--- src/rtl/mem_stream_loader_pkg.sv ---
// Shared definitions for the memory stream loader: op codes, bank indices and FSM state encoding.
package mem_stream_loader_pkg;

    localparam logic MSL_OP_WRITE = 1'b0;
    localparam logic MSL_OP_READ  = 1'b1;

    localparam int BANK_IMEM    = 0;
    localparam int BANK_SCALAR  = 1;
    localparam int BANK_BATCH   = 2;
    localparam int BANK_ENCODED = 3;

    typedef enum logic [1:0] {
        ST_IDLE  = 2'd0,
        ST_WRITE = 2'd1,
        ST_READ  = 2'd2,
        ST_DRAIN = 2'd3
    } msl_state_e;

endpackage

--- src/rtl/msl_skid_fifo.sv ---
// Two-entry skid FIFO that absorbs read data returning from the banks while the consumer stalls.
module msl_skid_fifo #(
    parameter int DATA_W = 32
) (
    input  logic              clk,
    input  logic              reset_n,
    input  logic              push,
    input  logic [DATA_W-1:0] push_data,
    input  logic              pop,
    output logic [DATA_W-1:0] head,
    output logic [1:0]        count
);

    logic [DATA_W-1:0] slot [2];
    logic              wr_sel;
    logic              rd_sel;

    always_ff @(posedge clk or negedge reset_n) begin
        if (!reset_n) begin
            slot[0] <= '0;
            slot[1] <= '0;
            wr_sel  <= 1'b0;
            rd_sel  <= 1'b0;
            count   <= 2'd0;
        end else begin
            if (push) begin
                slot[wr_sel] <= push_data;
                wr_sel       <= ~wr_sel;
            end
            if (pop) begin
                rd_sel <= ~rd_sel;
            end
            count <= count + {1'b0, push} - {1'b0, pop};
        end
    end

    // Head is only written by a push into an empty slot, so it holds still while stalled.
    assign head = slot[rd_sel];

endmodule

--- src/rtl/mem_stream_loader.sv ---
// Command-driven burst engine that loads/dumps accelerator memories over valid/ready streams.
// Optional running checksum enabled by defining MSL_CHECKSUM_EN.
module mem_stream_loader
    import mem_stream_loader_pkg::*;
#(
    parameter int NUM_BANKS = 4,
    parameter int DATA_W    = 32,
    parameter int ADDR_W    = 12,
    parameter int BANK_W    = 2
) (
    input  logic                        clk,
    input  logic                        reset_n,
    input  logic                        cmd_valid,
    output logic                        cmd_ready,
    input  logic                        cmd_op,
    input  logic [BANK_W-1:0]           cmd_bank,
    input  logic [ADDR_W-1:0]           cmd_base,
    input  logic [ADDR_W:0]             cmd_len,
    input  logic                        cmd_abort,
    input  logic                        s_valid,
    output logic                        s_ready,
    input  logic [DATA_W-1:0]           s_data,
    output logic                        m_valid,
    input  logic                        m_ready,
    output logic [DATA_W-1:0]           m_data,
    output logic [ADDR_W-1:0]           mem_addr,
    output logic [DATA_W-1:0]           mem_wdata,
    output logic [NUM_BANKS-1:0]        mem_we,
    output logic [NUM_BANKS-1:0]        mem_re,
    input  logic [NUM_BANKS*DATA_W-1:0] mem_rdata,
    output logic                        busy,
    output logic                        done,
    output logic                        pipe_hold,
    output logic [DATA_W-1:0]           checksum,
    output msl_state_e                  state_dbg
);

    // All streams transfer a word on a cycle where valid and ready are both high at the
    // rising edge; valid never depends on ready, and an offered word stays put until taken.

    msl_state_e        state, state_nxt;
    logic [BANK_W-1:0] bank_q;
    logic [ADDR_W-1:0] ptr_q;
    logic [ADDR_W:0]   rem_q;
    logic              inflight_q;
    logic              done_q;

    logic [1:0]        fifo_count;
    logic [DATA_W-1:0] fifo_head;
    logic              accept, wr_beat, issue, pop, last;
    logic [2:0]        occ;

    assign accept  = (state == ST_IDLE) && cmd_valid;
    assign wr_beat = (state == ST_WRITE) && s_valid && !cmd_abort;
    assign pop     = m_valid && m_ready;
    // A word leaving this cycle frees its slot, which keeps reads streaming one per cycle.
    assign occ     = {1'b0, fifo_count} + {2'b00, inflight_q} - {2'b00, pop};
    assign issue   = (state == ST_READ) && !cmd_abort && (occ < 3'd2);
    assign last    = (rem_q == {{ADDR_W{1'b0}}, 1'b1});

    always_ff @(posedge clk or negedge reset_n) begin
        if (!reset_n) begin
            state <= ST_IDLE;
        end else begin
            state <= state_nxt;
        end
    end

    always_comb begin
        state_nxt = state;
        case (state)
            ST_IDLE: begin
                if (cmd_valid && (cmd_len != '0)) begin
                    state_nxt = (cmd_op == MSL_OP_READ) ? ST_READ : ST_WRITE;
                end
            end
            ST_WRITE: begin
                if (cmd_abort) begin
                    state_nxt = ST_DRAIN;
                end else if (wr_beat && last) begin
                    state_nxt = ST_IDLE;
                end
            end
            ST_READ: begin
                if (cmd_abort || (issue && last)) begin
                    state_nxt = ST_DRAIN;
                end
            end
            ST_DRAIN: begin
                if (!inflight_q && (fifo_count == 2'd0)) begin
                    state_nxt = ST_IDLE;
                end
            end
            default: state_nxt = ST_IDLE;
        endcase
    end

    always_comb begin
        cmd_ready = (state == ST_IDLE);
        s_ready   = (state == ST_WRITE) && !cmd_abort;
        busy      = (state != ST_IDLE);
        mem_we    = '0;
        mem_re    = '0;
        mem_addr  = '0;
        mem_wdata = '0;
        if (wr_beat) begin
            mem_we[bank_q] = 1'b1;
            mem_addr       = ptr_q;
            mem_wdata      = s_data;
        end
        if (issue) begin
            mem_re[bank_q] = 1'b1;
            mem_addr       = ptr_q;
        end
    end

    always_ff @(posedge clk or negedge reset_n) begin
        if (!reset_n) begin
            bank_q     <= '0;
            ptr_q      <= '0;
            rem_q      <= '0;
            inflight_q <= 1'b0;
            done_q     <= 1'b0;
        end else begin
            if (accept) begin
                bank_q <= cmd_bank;
                ptr_q  <= cmd_base;
                rem_q  <= cmd_len;
            end else if (wr_beat || issue) begin
                ptr_q <= ptr_q + 1'b1;
                rem_q <= rem_q - 1'b1;
            end
            inflight_q <= issue;
            done_q     <= (accept && (cmd_len == '0)) ||
                          ((state != ST_IDLE) && (state_nxt == ST_IDLE));
        end
    end

    msl_skid_fifo #(.DATA_W(DATA_W)) u_fifo (
        .clk       (clk),
        .reset_n   (reset_n),
        .push      (inflight_q),
        .push_data (mem_rdata[bank_q*DATA_W +: DATA_W]),
        .pop       (pop),
        .head      (fifo_head),
        .count     (fifo_count)
    );

    assign m_valid   = (fifo_count != 2'd0);
    assign m_data    = fifo_head;
    assign done      = done_q;
    assign pipe_hold = busy;
    assign state_dbg = state;

`ifdef MSL_CHECKSUM_EN
    logic [DATA_W-1:0] sum_q;

    always_ff @(posedge clk or negedge reset_n) begin
        if (!reset_n) begin
            sum_q <= '0;
        end else if (accept) begin
            sum_q <= '0;
        end else begin
            sum_q <= sum_q + (wr_beat ? s_data : '0) + (pop ? m_data : '0);
        end
    end

    assign checksum = sum_q;
`else
    assign checksum = '0;
`endif

endmodule
--- config.mk ---
export PLATFORM = ihp-sg13g2
export DESIGN_NAME = mem_stream_loader
export DESIGN_NICKNAME = d
export VERILOG_FILES = /design/src/rtl/mem_stream_loader_pkg.sv /design/src/rtl/msl_skid_fifo.sv /design/src/rtl/mem_stream_loader.sv
export SDC_FILE = /design/constraint.sdc
export NUM_CORES = 1
export LEC_CHECK = 0
export ABC_AREA = 1
export BUFFER_PORTS_ARGS = -buffer_cell sg13g2_buf_2
export CORE_UTILIZATION = 53
export CTS_BUF_LIST = sg13g2_buf_8
export DETAILED_ROUTE_END_ITERATION = 16
export PLACE_DENSITY = 0.95
export SLEW_MARGIN = 25
export SYNTH_ARGS = -nofsm -noshare
export SYNTH_HDL_FRONTEND = slang
export SYNTH_SLANG_ARGS = --single-unit
--- constraint.sdc ---
create_clock -name clk -period 1.9 [get_ports clk]
set_input_delay 0.095 -clock clk [delete_from_list [all_inputs] [get_ports clk]]
set_output_delay 0.095 -clock clk [all_outputs]
set_load 0.1 [all_outputs]
=== Yosys cells after proc, flatten, opt, wreduce, memory -nomap -nowiden ===
Cells that the tools add are included.

* Register bits after elaboration: 99
* Bits in latches: 0
* Memory bits (writable): 0
* Memory bits (read-only): 0
* Bits of input ports: 194
* Output and inout bits: 124
* Logic and storage cells: 84
* Memories: 0

* Add/sub/neg operators: 6
* Multiply operators: 0
* Divide/modulo/power cells: 0
* Magnitude comparators: 6
* Equality and inequality tests: 4
* Shifts and indexed selects: 1
* Mux-type cells: 24
* Bitwise operators: 4
* Reductions and logical operators: 28

{| class="wikitable"
|+ Operators by type and width
! operator !! count
|-
| $mux W32 || 5
|-
| $shiftx A128 B8 Y32 || 1
|-
| $bwmux W64 || 1
|-
| $mux W12 || 4
|-
| $demux W32 S1 || 1
|-
| $mux W13 || 2
|-
| $logic_and A1 B1 Y1 || 15
|-
| $eq A13 B1 Y1 const B || 1
|-
| $logic_not A13 Y1 || 1
|-
| $reduce_bool A13 Y1 || 1
|-
| $sub A13 B1 Y13 const B || 1
|-
| $add A12 B1 Y12 const B || 1
|-
| $mux W2 || 6
|-
| $mux W4 || 2
|-
| $pmux W2 S4 || 1
|-
| $logic_not A2 Y1 || 3
|-
| $reduce_bool A2 Y1 || 3
|-
| $eq A2 B2 Y1 const B || 2
|-
| $ge A2 B2 Y1 const B || 2
|-
| $not A1 Y2 || 2
|-
| $add A2 B1 Y3 || 1
|-
| $logic_or A1 B1 Y1 || 3
|-
| $lt A2 B3 Y1 const B || 1
|-
| $lt A3 B2 Y1 const B || 1
|-
| other kinds (10) || 12
|}

=== Longest topological paths before layout ===
Gate-level depths: netlist (run 1).

* Depth after elaboration: 12
* Depth in mapped cells: 11
* Depth with buffers taken out: 11

=== Hierarchy ===
Synthesis (run 1) repeated with hierarchy kept, for this count alone.

* Cells, all modules: 775
* Area, all modules: 10,996.4 sq um

{| class="wikitable"
|+ By module, submodules not included
! module !! times used !! cells an instance !! area an instance (sq um) !! sequential area each (sq um)
|-
| msl_skid_fifo || 1 || 297 || 5,729.9 || 3,331.2
|-
| mem_stream_loader || 1 || 478 || 5,266.5 || 1,518.7
|}

=== Least setup slack after synthesis (run 1) ===
OpenSTA, ideal clock, no wires.

* Kind: register -> register
* Start: reg state[0] (netlist: state_dbg[0])
* End: reg ptr_q[8]
* Setup time: 0.119 ns
* Arrival time: 2.720 ns
* Data required time: 1.781 ns
* Path slack: -0.939 ns
* Cell stages (with the launch flop): 11
* Buffers on the path: 1
* Cells stage by stage: dfrbpq_1 -> nand2_1 -> nor2_1 -> and2_1 -> inv_2 -> nand2_1 -> buf_4 -> inv_4 -> nor2_1 -> nand3_1 -> nor2b_1

* Longest elaborated chain between the ends: 5
* Elaborated cells on any way between the ends: 11
* Those cells by class: 2 x eq/ne; 1 x mux; 8 x reduce/logical

{| class="wikitable"
|+ RTL lines
! item !! RTL line !! text
|-
| start, declared || mem_stream_loader.sv:41 || <nowiki>msl_state_e state, state_nxt;</nowiki>
|-
| start signal, assigned || mem_stream_loader.sv:65 || <nowiki>state <= state_nxt;</nowiki>
|-
| $eq A2 B1 Y1 or $eq A2 B2 Y1 (tied branches) || mem_stream_loader.sv:54, mem_stream_loader.sv:58 ||
|-
| $logic_and A1 B1 Y1 (on tied branches) (2 in a row) || mem_stream_loader.sv:54, mem_stream_loader.sv:58 ||
|-
| $logic_or A1 B1 Y1 || mem_stream_loader.sv:129 || <nowiki>end else if (wr_beat || issue) begin</nowiki>
|-
| $reduce_bool A2 Y1 (no line) || -- ||
|-
| end signal, assigned || mem_stream_loader.sv:127 || <nowiki>ptr_q <= cmd_base;</nowiki>
|-
| end signal, assigned || mem_stream_loader.sv:130 || <nowiki>ptr_q <= ptr_q + 1'b1;</nowiki>
|-
| end, declared || mem_stream_loader.sv:43 || <nowiki>logic [ADDR_W-1:0] ptr_q;</nowiki>
|}

Several ways; a longest one is shown, not always the timed one.
A chain may end at the register's enable or synchronous reset.

=== Worst setup path in the final report (run 1) ===
* Start: reg u_fifo.count[0]
* End: out mem_addr[5]

* Longest elaborated chain between the ends: 6
* Elaborated cells on any way between the ends: 7
* Those cells by class: 2 x add/sub; 1 x order compare; 1 x mux; 3 x reduce/logical

{| class="wikitable"
|+ RTL lines
! item !! RTL line !! text
|-
| start, declared || msl_skid_fifo.sv:11 || <nowiki>output logic [1:0] count</nowiki>
|-
| start signal, assigned || msl_skid_fifo.sv:33 || <nowiki>count <= count + {1'b0, push} - {1'b0, pop};</nowiki>
|-
| parallel branches: the longest is 2 deep, another holds $add A2 B1 Y3 || -- ||
|-
| $sub A3 B1 Y3 * || mem_stream_loader.sv:57 || <nowiki>assign occ = {1'b0, fifo_count} + {2'b00, inflight_q} - {2'b00, pop};</nowiki>
|-
| $lt A3 B2 Y1 * || mem_stream_loader.sv:58 || <nowiki>assign issue = (state == ST_READ) && !cmd_abort && (occ < 3'd2);</nowiki>
|-
| $logic_and A1 B1 Y1 * || mem_stream_loader.sv:58 ||
|-
| $mux W12 * || mem_stream_loader.sv:111 || <nowiki>if (issue) begin</nowiki>
|-
| end, declared || mem_stream_loader.sv:26 || <nowiki>output logic [ADDR_W-1:0] mem_addr,</nowiki>
|}

Mark *: on every way between the ends.

==> results of run 1 <==
-- cells in the mapped netlist (all sizes together), types with 4 or more instances --
library cell	number	area share (%)
nand2b	5	0.43
buf	74	5.2
xnor2	9	1.2
nand2	136	9.3
a21oi	46	3.9
o21ai	48	4.1
nor3	11	1.2
nor2	82	5.7
a22oi	52	5.3
and2	4	0.34
nor2b	43	3.7
inv	69	3.6
dfrbpq	99	46
mux2	32	5.5
nand3	45	3.8
-- sequential cells by signal, indices dropped and copies added (netlist names) --
register and count:
bank_q 2, done 1, inflight_q 1, ptr_q 12
rem_q 13, state_dbg 2, u_fifo.count 2, u_fifo.rd_sel 1
u_fifo.slot 64, u_fifo.wr_sel 1
-- power by group --
group | internal (mW) | switching, mW
Clock | 0.677 | 0.542
Sequential | 4.19 | 0.379
Combinational | 1.75 | 4.58
Total | 6.62 | 5.50
-- routing by layer --
metal	track usage, %	vias up
Metal1	-	3211
Metal5	0	-
Metal3	21.3	240
Metal4	0.247	0
Metal2	31.3	2903
-- layout make-up --
type / instances / area (µm²) / share of cell area (%)
clock inverters: 15 / 81.6 / 0.548
repair buffers: 360 / 3980 / 26.8
inverters: 69 / 385 / 2.58
multi-input cells: 520 / 4950 / 33.3
tie cells: 32 / 232 / 1.56
clock buffers: 17 / 401 / 2.69
flip-flops and latches: 99 / 4850 / 32.6
-- cells by family (layout without fill, tap and decap cells) --
kind of cell	Yosys count	in the layout	synth area share [%]
other cells	1	32	0.0683
compound gates	148	148	13.6
flops	99	99	45.7
simple gates	329	329	24.8
buf+inv	143	461	8.87
mux	32	32	5.47
xor+xnor	11	11	1.50
-- per-stage QoR --
stage | util (%) | cell area (µm²) | cells | TNS, ps | worst slack [ps]
final | 75.4 | 14900 | 1112 | 0 | 204
after global routing | 75.4 | 14900 | 1112 | 0 | 27.3
after CTS | 75.4 | 14900 | 1112 | 0 | 90.2
after detailed placement | 73.0 | 14400 | 1080 | 0 | 300
after global placement | 73.0 | 14400 | 1080 | 0 | 395
after floorplan | - | 11000 | 794 | -2490 | -251
-- what timing repair did --
| action | in CTS | in global routing |
|---|---|---|
| endpoints found under the setup margin | 0 | 11 |
| setup buffers | 0 | 0 |
| gates resized for setup | 0 | 1 |
-- worst paths after layout --
kind,end,startpoint,cells after the start,slack [ps]
worst max register to register,rem_q[10],u_fifo.count[0],9,420
min in group asynchronous,ptr_q[4],reset_n,1,120
worst min register to register,u_fifo.wr_sel,u_fifo.wr_sel,1,290
max in group asynchronous,u_fifo.slot[27],reset_n,4,1160
worst min-delay path,ptr_q[3],cmd_base[3],3,40
worst max-delay path,mem_addr[5],u_fifo.count[0],10,200
-- worst register-to-register path: stages (launching register included) --
cell	delay [ps]
dfrbpq_1	180
inv_2	40
o21ai_1	170
a21oi_1	160
nand2_2	110
nand2_2	190
nor2_2	190
buf_1	180
a22oi_1	80
o21ai_1	50
==> reports/qor.yml, run 1 <==
status:
  outcome: "finished with violations"
  violations: "max-fanout violations"
setup_path:
  crit_path_max_fanout: 8
  critical_path.top_delay_family: "simple AND/OR/NAND/NOR gates"
  startpoint_type: "flip-flop"
  end_kind: "output port"
  path_cells: "inv_2, nand3_1, o21ai_1, a21oi_1, nand2_2, nand2_2, inv_4, buf_1, nor2b_1, buf_16"
  slowest_delay_ps: 200
  cp_common_cell: "nand2_2"
  critPathBufInv: 4
  worstPathRequired_ps: 1800
  slowest_stage: "nor2b_1"
  crit_type: "flip-flop to output port"
  arrival_ps: 1600
clocking:
  root_buffer: "buf_8"
  cts.clk_slew.worst_paths_ps: 30
  clk_latency_ps: 230
  cts_buffers: 17
  clock_path_buffers: 2
  cts.sinks: 99
  cts_htree_levels: 4
  ctsHoldBuffers: 0
  cts_tree: "built"
drt:
  routed-via-count: 6354
  wl_per_cell_um: 27.9
  ant_nets: 0
  wl_metal4_mm: 1.25
  drc_errors: 0
  viasPerCell: 5.71
  drt_first_pass_iters: 4
  drt-total-wl_mm: 31.0
  drt_iter0_markers: 435
  wl_metal2_mm: 14.7
  highest_layer: "Metal4"
  metal3_length_mm: 15.0
sta:
  rsz0062_at_grt: "no"
  skew_ps: 5.44
  timing.hold.ws_ps: 43.8
  hold_viol: 0
  timing.final.crit_period_ps: 1700
  fin_crit_sh_pct: 89.3
  max_freq_ghz: 0.590
  max-slew-margin-rel_pct: 83.5
  slew_viol_final: 0
  drv_fanout: 1
  setup_viol: 0
  tightest_slew_ps: 413
pwr:
  power.density_nw_per_um2: 814
  peakVddDrop_v: 0.0224
  finalPower_mw: 12.1
  p_leak_nw: 444
floorplanning:
  io-pin-count: 318
  die-height_um: 177
  row_count: 37
  nWellTaps: 0
  core_um2: 19700
  die_x_um: 177
  die_area_um2: 31200
  initial_core_util_pct: 53.8
placed_design:
  port_buffers: 285
  gp_congestion: 0.621
  dpl.hpwl_mm: 25.8
grt:
  grt_pass1_vias: 6297
  grt_pass1_wl_mm: 45.6
  overflow: 0
  grt.total_usage_pct: 12.9
  antenna_found_initial: 0
  grt_max_degree: 17
synthesis:
  synth_cells: 763
  ys.flop_type: "dfrbpq_1"
  ys_ff_latch: 99
  avgSynthCellArea_um2: 13.9
  syn_area_um2: 10600
  ys_seq_area_share_pct: 45.7
  yosysWarnings: 1
  synth.distinct_cells: 27
layout:
  layout_common_cells: "269 x buf_2, 134 x nand2_1, 97 x dfrbpq_1, 81 x inv_1, 73 x nor2_1"
  final_common_cell: "buf_2"
  antenna_cells: 0
  fillers: 817
  syn2layout_area_growth_pct: 40.2
  layout.nets: 1293
  drive_gt1_share_pct: 32.1
hold_path:
  hp-class: "input port to flip-flop"
run:
  maxCapViolations: 0
Power figures use the tool's default switching activity.
==> run 2: changes to the inputs <==
--- a/config.mk
+++ b/config.mk
@@ -7,11 +7,12 @@
 export LEC_CHECK = 0
 export ABC_AREA = 1
 export BUFFER_PORTS_ARGS = -buffer_cell sg13g2_buf_2
-export CORE_UTILIZATION = 53
+export CORE_UTILIZATION = 54
 export CTS_BUF_LIST = sg13g2_buf_8
 export DETAILED_ROUTE_END_ITERATION = 16
 export PLACE_DENSITY = 0.95
 export SLEW_MARGIN = 25
 export SYNTH_ARGS = -nofsm -noshare
 export SYNTH_HDL_FRONTEND = slang
+export SYNTH_HIERARCHICAL = 1
 export SYNTH_SLANG_ARGS = --single-unit
==> run 2 against run 1 <==
The flow still finishes with violations (max-fanout violations). Critical path depth shrank 1. Count of clock-buffer cells in the layout is the same. Core utilization shrank 2.6 points. Setup slack gained 3.6 ps. Register-to-register slack lost 50 ps. Non-clock buffer count grew 9. Critical path type unchanged.
==> reports/qor.yml, run 2 <==
status:
  outcome: "finished with violations"
  violations: "max-fanout violations"
setup_path:
  end_kind: "output port"
  worstPathRequired_ps: 1800
  startpoint_type: "flip-flop"
  crit_type: "flip-flop to output port"
  crit_path_max_fanout: 8
  reg2reg_slack_ps: 370
  slowest_delay_ps: 240
  arrival_ps: 1600
  slowest_stage: "dfrbpq_1"
  path_cells: "o21ai_1, a21oi_1, nor2b_1, nand2_2, nand2_2, inv_2, buf_1, nor2b_1, buf_16"
hold_path:
  hp-class: "input port to flip-flop"
sta:
  timing.final.crit_period_ps: 1690
  setup_viol: 0
  slew_viol_final: 0
  max_freq_ghz: 0.591
  max-slew-margin-rel_pct: 78.1
  rsz0062_at_grt: "yes"
  drv_fanout: 1
  skew_ps: 4.78
  fin_ws_ps: 207
  tightest_slew_ps: 550
  hold_viol: 0
  fin_setup_tns_ps: 0
  fin_crit_sh_pct: 89.1
synthesis:
  synthTopCellsByCount: "171 x nand2_1, 99 x dfrbpq_1, 80 x inv_1, 76 x o21ai_1, 66 x a22oi_1"
  synthTopCellsByArea: "dfrbpq_1 44%, nand2_1 11%, a22oi_1 6.5%, o21ai_1 6.3%, mux2_1 5.3%"
  yosysWarnings: 4
  avgSynthCellArea_um2: 14.2
  yosysMostFrequentCell: "nand2_1"
  synth_cells: 775
  synth_top_area_share_pct: 44.1
  syn_area_um2: 11000
  synth.largest_area_cell: "dfrbpq_1"
  synth.distinct_cells: 27
  ys.flop_type: "dfrbpq_1"
  ys_ff_latch: 99
  ys_seq_area_share_pct: 44.1
floorplanning:
  io-pin-count: 318
  initial_core_util_pct: 55.4
  nWellTaps: 0
  core_um2: 19900
  die_area_um2: 31600
  row_count: 37
  die_x_um: 178
  die-height_um: 178
clocking:
  cts.sinks: 99
  cts_buffers: 17
  cts_tree: "built"
  ctsHoldBuffers: 0
  clk_latency_ps: 230
  cts.clk_slew.worst_paths_ps: 30
  root_buffer: "buf_8"
  cts_htree_levels: 4
  clock_path_buffers: 2
placed_design:
  place_inst: 1100
  port_buffers: 285
  gp_congestion: 0.626
  dpl.hpwl_mm: 24.4
  post-place-ws_ps: 308
layout:
  finalNonFillerCells: 1130
  largest_register_ffs: 64
  layout.nets: 1313
  largestRegisters: "u_fifo/slot: 64 flops, rem_q: 13 flops, ptr_q: 12 flops"
  regMostFlops: "u_fifo/slot"
  antenna_cells: 0
  final_util_pct: 72.8
  layout_common_cells: "278 x buf_2, 169 x nand2_1, 97 x dfrbpq_1, 92 x inv_1, 82 x buf_1"
  final_common_cell: "buf_2"
  drive_gt1_share_pct: 31.6
  syn2layout_area_growth_pct: 31.6
pwr:
  finalPower_mw: 12.1
  power.density_nw_per_um2: 838
  p_leak_nw: 452
  peakVddDrop_v: 0.0101
grt:
  antenna_found_initial: 0
  overflow: 0
  grt_pass1_vias: 6345
  grt.total_usage_pct: 12.0
  grt_pass1_wl_mm: 43.3
  grt_max_degree: 17
drt:
  wl_per_cell_um: 25.6
  wl_metal4_um: 984
  metal3_length_mm: 13.0
  viasPerCell: 5.58
  ant_nets: 0
  drt_first_pass_iters: 4
  wl_metal2_mm: 15.0
  drc_errors: 0
  routed-via-count: 6300
  drt_iter0_markers: 347
  drt-total-wl_mm: 28.9
run:
  maxCapViolations: 0
[run 2: cell count changes after synthesis, moves of 17 or more]
cell	delta
a21oi_1	-34
nand2_1	+36
o21ai_1	+28
buf_8	+17
buf_1	-17
nor2_1	-37
[run 2: power breakdown]
group | total [mW] | switching [mW] | internal [mW]
Clock | 1.20 | 0.524 | 0.673
Combinational | 6.28 | 4.52 | 1.76
Sequential | 4.66 | 0.428 | 4.23
Total | 12.1 | 5.47 | 6.66
[run 2: final cells by class]
class	instances	area, µm²
clock buffers	17	401
clock inverters	13	70.8
fillers	905	5400
inverters	80	437
multi-input cells	520	5010
flip-flops and latches	99	4850
tie cells	32	232
repair buffers	369	3460
[run 2: cells by family (layout without fill, tap and decap cells)]
logic type      after synthesis  in the layout  synth area share, %
compound gates              155            155                 13.9
xor+xnor                     12             12                 1.58
buf+inv                     155            479                 11.6
flops                        99             99                 44.1
mux                          32             32                 5.28
other cells                   1             32               0.0660
simple gates                321            321                 23.4
[run 2: per-stage QoR]
stage	hold slack [ps]	area, µm²
6_report	49.6	14500
5_1_grt	33.8	14500
4_1_cts	34.0	14500
3_5_place_dp	258	14000
3_3_place_gp	255	14000
2_1_floorplan	192	11400
[run 2: routing by layer]
metal / global-route usage (%) / vias to the layer above / share of wire, %
Metal5: 0 / - / 0.055
Metal4: 0.0716 / 2 / 3.4
Metal3: 19.3 / 196 / 45
Metal2: 29.6 / 2828 / 52
Metal1: - / 3274 / -
[run 2: path summary, 6_finish.rpt]
check                                     start              end  depth (start not counted)
min in group asynchronous               reset_n   u_fifo/slot[2]                          1
worst min register to register    u_fifo/rd_sel    u_fifo/rd_sel                          1
worst max register to register  u_fifo/count[1]        rem_q[12]                         12
worst min-delay path                cmd_bank[0]        bank_q[0]                          3
worst max-delay path            u_fifo/count[1]      mem_addr[1]                          9
max in group asynchronous               reset_n  u_fifo/slot[54]                          4
[run 2: worst max-delay path, delay by kind of cell (launching register included)]
| kind | cells | cell delay [ps] |
|---|---|---|
| compound gates | 2 | 210 |
| buf+inv | 3 | 410 |
| flops | 1 | 240 |
| simple gates | 4 | 510 |
[run 2: repair_timing]
item | in CTS | in global routing
endpoints found under the setup margin | 0 | 7
setup buffers | 0 | 0
gates resized for setup | 0 | 4
==> run 3: changes to the inputs <==
--- a/config.mk
+++ b/config.mk
@@ -7,10 +7,10 @@
 export LEC_CHECK = 0
 export ABC_AREA = 1
 export BUFFER_PORTS_ARGS = -buffer_cell sg13g2_buf_2
-export CORE_UTILIZATION = 54
+export CORE_UTILIZATION = 30
 export CTS_BUF_LIST = sg13g2_buf_8
 export DETAILED_ROUTE_END_ITERATION = 16
-export PLACE_DENSITY = 0.95
+export PLACE_DENSITY = 0.61
 export SLEW_MARGIN = 25
 export SYNTH_ARGS = -nofsm -noshare
 export SYNTH_HDL_FRONTEND = slang
==> run 3 against run 2 <==
The flow still finishes with violations (max-fanout violations). Combinational power fell by 2%. Cell count rose by 0.18%. Global-route usage fell by 4.6 points. Critical path type unchanged. Non-clock buffer count did not move. Fmax rose by 0.94%. Highest routed layer is now Metal4. First-iteration DRC count fell by 14%.
==> reports/qor.yml, run 3 (synthesis gave the netlist of run 2 again) <==
sta:
  tightest_slew_ps: 432
  max_freq_ghz: 0.596
  drv_fanout: 1
  max-slew-margin-rel_pct: 82.8
  rsz0062_at_grt: "no"
  slew_viol_final: 0
  hold_viol: 0
  timing.final.crit_period_ps: 1680
  fin_crit_sh_pct: 88.3
  setup_viol: 0
  skew_ps: 5.16
setup_path:
  crit_path_max_fanout: 8
  slowest_delay_ps: 230
  arrival_ps: 1580
  cp_common_cell: "buf_1"
  critical_path.top_delay_family: "buffers and inverters"
  path_cells: "inv_1, nor3_2, nand2_2, buf_1, buf_1, nor2b_2, buf_2"
  cp-endpoint: "mem_wdata[21]"
  crit_type: "flip-flop to output port"
  r2r_end: "ptr_q[8]"
  critPathBufInv: 4
  r2r_cells: 9
  crit_start: "state_dbg[0]"
  reg2reg_slack_ps: 470
  worstPathRequired_ps: 1800
  r2r_start: "state_dbg[1]"
  slowest_stage: "buf_2"
  cp_num_cells: 7
  end_kind: "output port"
  startpoint_type: "flip-flop"
floorplanning:
  nWellTaps: 0
  io-pin-count: 318
  die-height_um: 226
  core_um2: 36100
  die_x_um: 226
  row_count: 50
  die_area_um2: 51300
  initial_core_util_pct: 30.5
layout:
  layout.nets: 1313
  largestRegisters: "u_fifo/slot: 64 flops, rem_q: 13 flops, ptr_q: 12 flops"
  largest_register_ffs: 64
  regMostFlops: "u_fifo/slot"
  syn2layout_area_growth_pct: 30.1
  final_util_pct: 39.6
  antenna_cells: 0
  layout_common_cells: "283 x buf_2, 169 x nand2_1, 97 x dfrbpq_1, 95 x inv_1, 80 x buf_1"
  finalNonFillerCells: 1132
  final_common_cell: "buf_2"
  drive_gt1_share_pct: 31.5
  fillers: 2359
drt:
  ant_nets: 0
  drc_errors: 0
  wl_per_cell_um: 26.1
  drt-total-wl_mm: 29.5
  viasPerCell: 5.38
  drt_iter0_markers: 297
  drt_first_pass_iters: 4
  routed-via-count: 6089
grt:
  grt_pass1_vias: 6369
  grt.total_usage_pct: 7.37
  overflow: 0
  grt_max_degree: 17
  grt_pass1_wl_mm: 43.5
  antenna_found_initial: 0
clocking:
  cts_tree: "built"
  cts_setup_buffers: 0
  root_buffer: "buf_8"
  clock_path_buffers: 2
  clk_latency_ps: 230
  cts_buffers: 17
  cts.sinks: 99
  cts_htree_levels: 4
  cts.clk_slew.worst_paths_ps: 40
hold_path:
  min-delay-start: "cmd_base[0]"
  hp-class: "input port to flip-flop"
pwr:
  peakVddDrop_v: 0.00900
  p_clk_share_pct: 10.1
  finalPower_mw: 12.0
  p_comb_share_pct: 51.2
  p_sw_mw: 5.39
  p_leak_nw: 1430
  p_sw_share_pct: 45.0
  intPower_mw: 6.60
  power.density_nw_per_um2: 839
  p_seq_share_pct: 38.7
status:
  violations: "max-fanout violations"
  outcome: "finished with violations"
placed_design:
  port_buffers: 285
  dpl.hpwl_mm: 25.1
  gp_congestion: 0.605
  place_inst: 1100
run:
  maxCapViolations: 0
## run 3: layout make-up
class	count	area, µm²	area share (%)
multi-input cells	520	5010	35.0
inverters	80	435	3.04
clock inverters	15	81.6	0.571
tie cells	32	232	1.62
clock buffers	17	401	2.80
flip-flops and latches	99	4850	33.9
repair buffers	369	3290	23.0
## run 3: timing repair
item                       4_1_cts  5_1_grt
gates resized for setup          0        1
hold buffers                     0        0
setup endpoints to repair        0        6
## run 3: worst min-delay path by stage
stage / to / cells after the start
floorplan: bank_q[0] / 0
global placement: ptr_q[0] / 3
detailed placement: ptr_q[0] / 3
CTS: ptr_q[0] / 3
global route: ptr_q[0] / 3
finish: ptr_q[0] / 3
## run 3: metrics by stage
step	setup WS, ps	instance area, µm²	setup TNS (ps)	hold slack [ps]
2_1_floorplan	-233	11400	-3750	192
3_3_place_gp	442	13800	0	275
3_5_place_dp	390	13800	0	278
4_1_cts	125	14300	0	22.3
5_1_grt	44.2	14300	0	20.3
6_report	223	14300	0	43.3
## run 3: worst reg2reg max path: stages (launching register included)
cell,delay (ps)
dfrbpq_2,220
inv_1,50
nor2_1,110
nor2b_1,160
nand2_2,140
nand2_2,100
buf_1,170
buf_1,180
nand3_1,120
nand3_1,60
## run 3: layer usage
| metal | vias to the layer above | track usage [%] | share of wire, % | wire length (µm) |
|---|---|---|---|---|
| Metal4 | 0 | 0.111 | 1.2 | 352 |
| Metal5 | - | 0 | 0 | 0 |
| Metal1 | 3263 | - | - | - |
| Metal3 | 67 | 12.8 | 47 | 13900 |
| Metal2 | 2759 | 16.9 | 52 | 15200 |
## run 3: power by group through the flow
stage	Sequential [mW]	Clock, mW	Combinational (mW)
5_1_grt	4.72	1.32	6.59
3_3_place_gp	4.65	0	6.14
6_report	4.64	1.22	6.14
3_5_place_dp	4.67	0	6.16
4_1_cts	4.65	1.25	6.18
2_1_floorplan	4.64	0	4.79
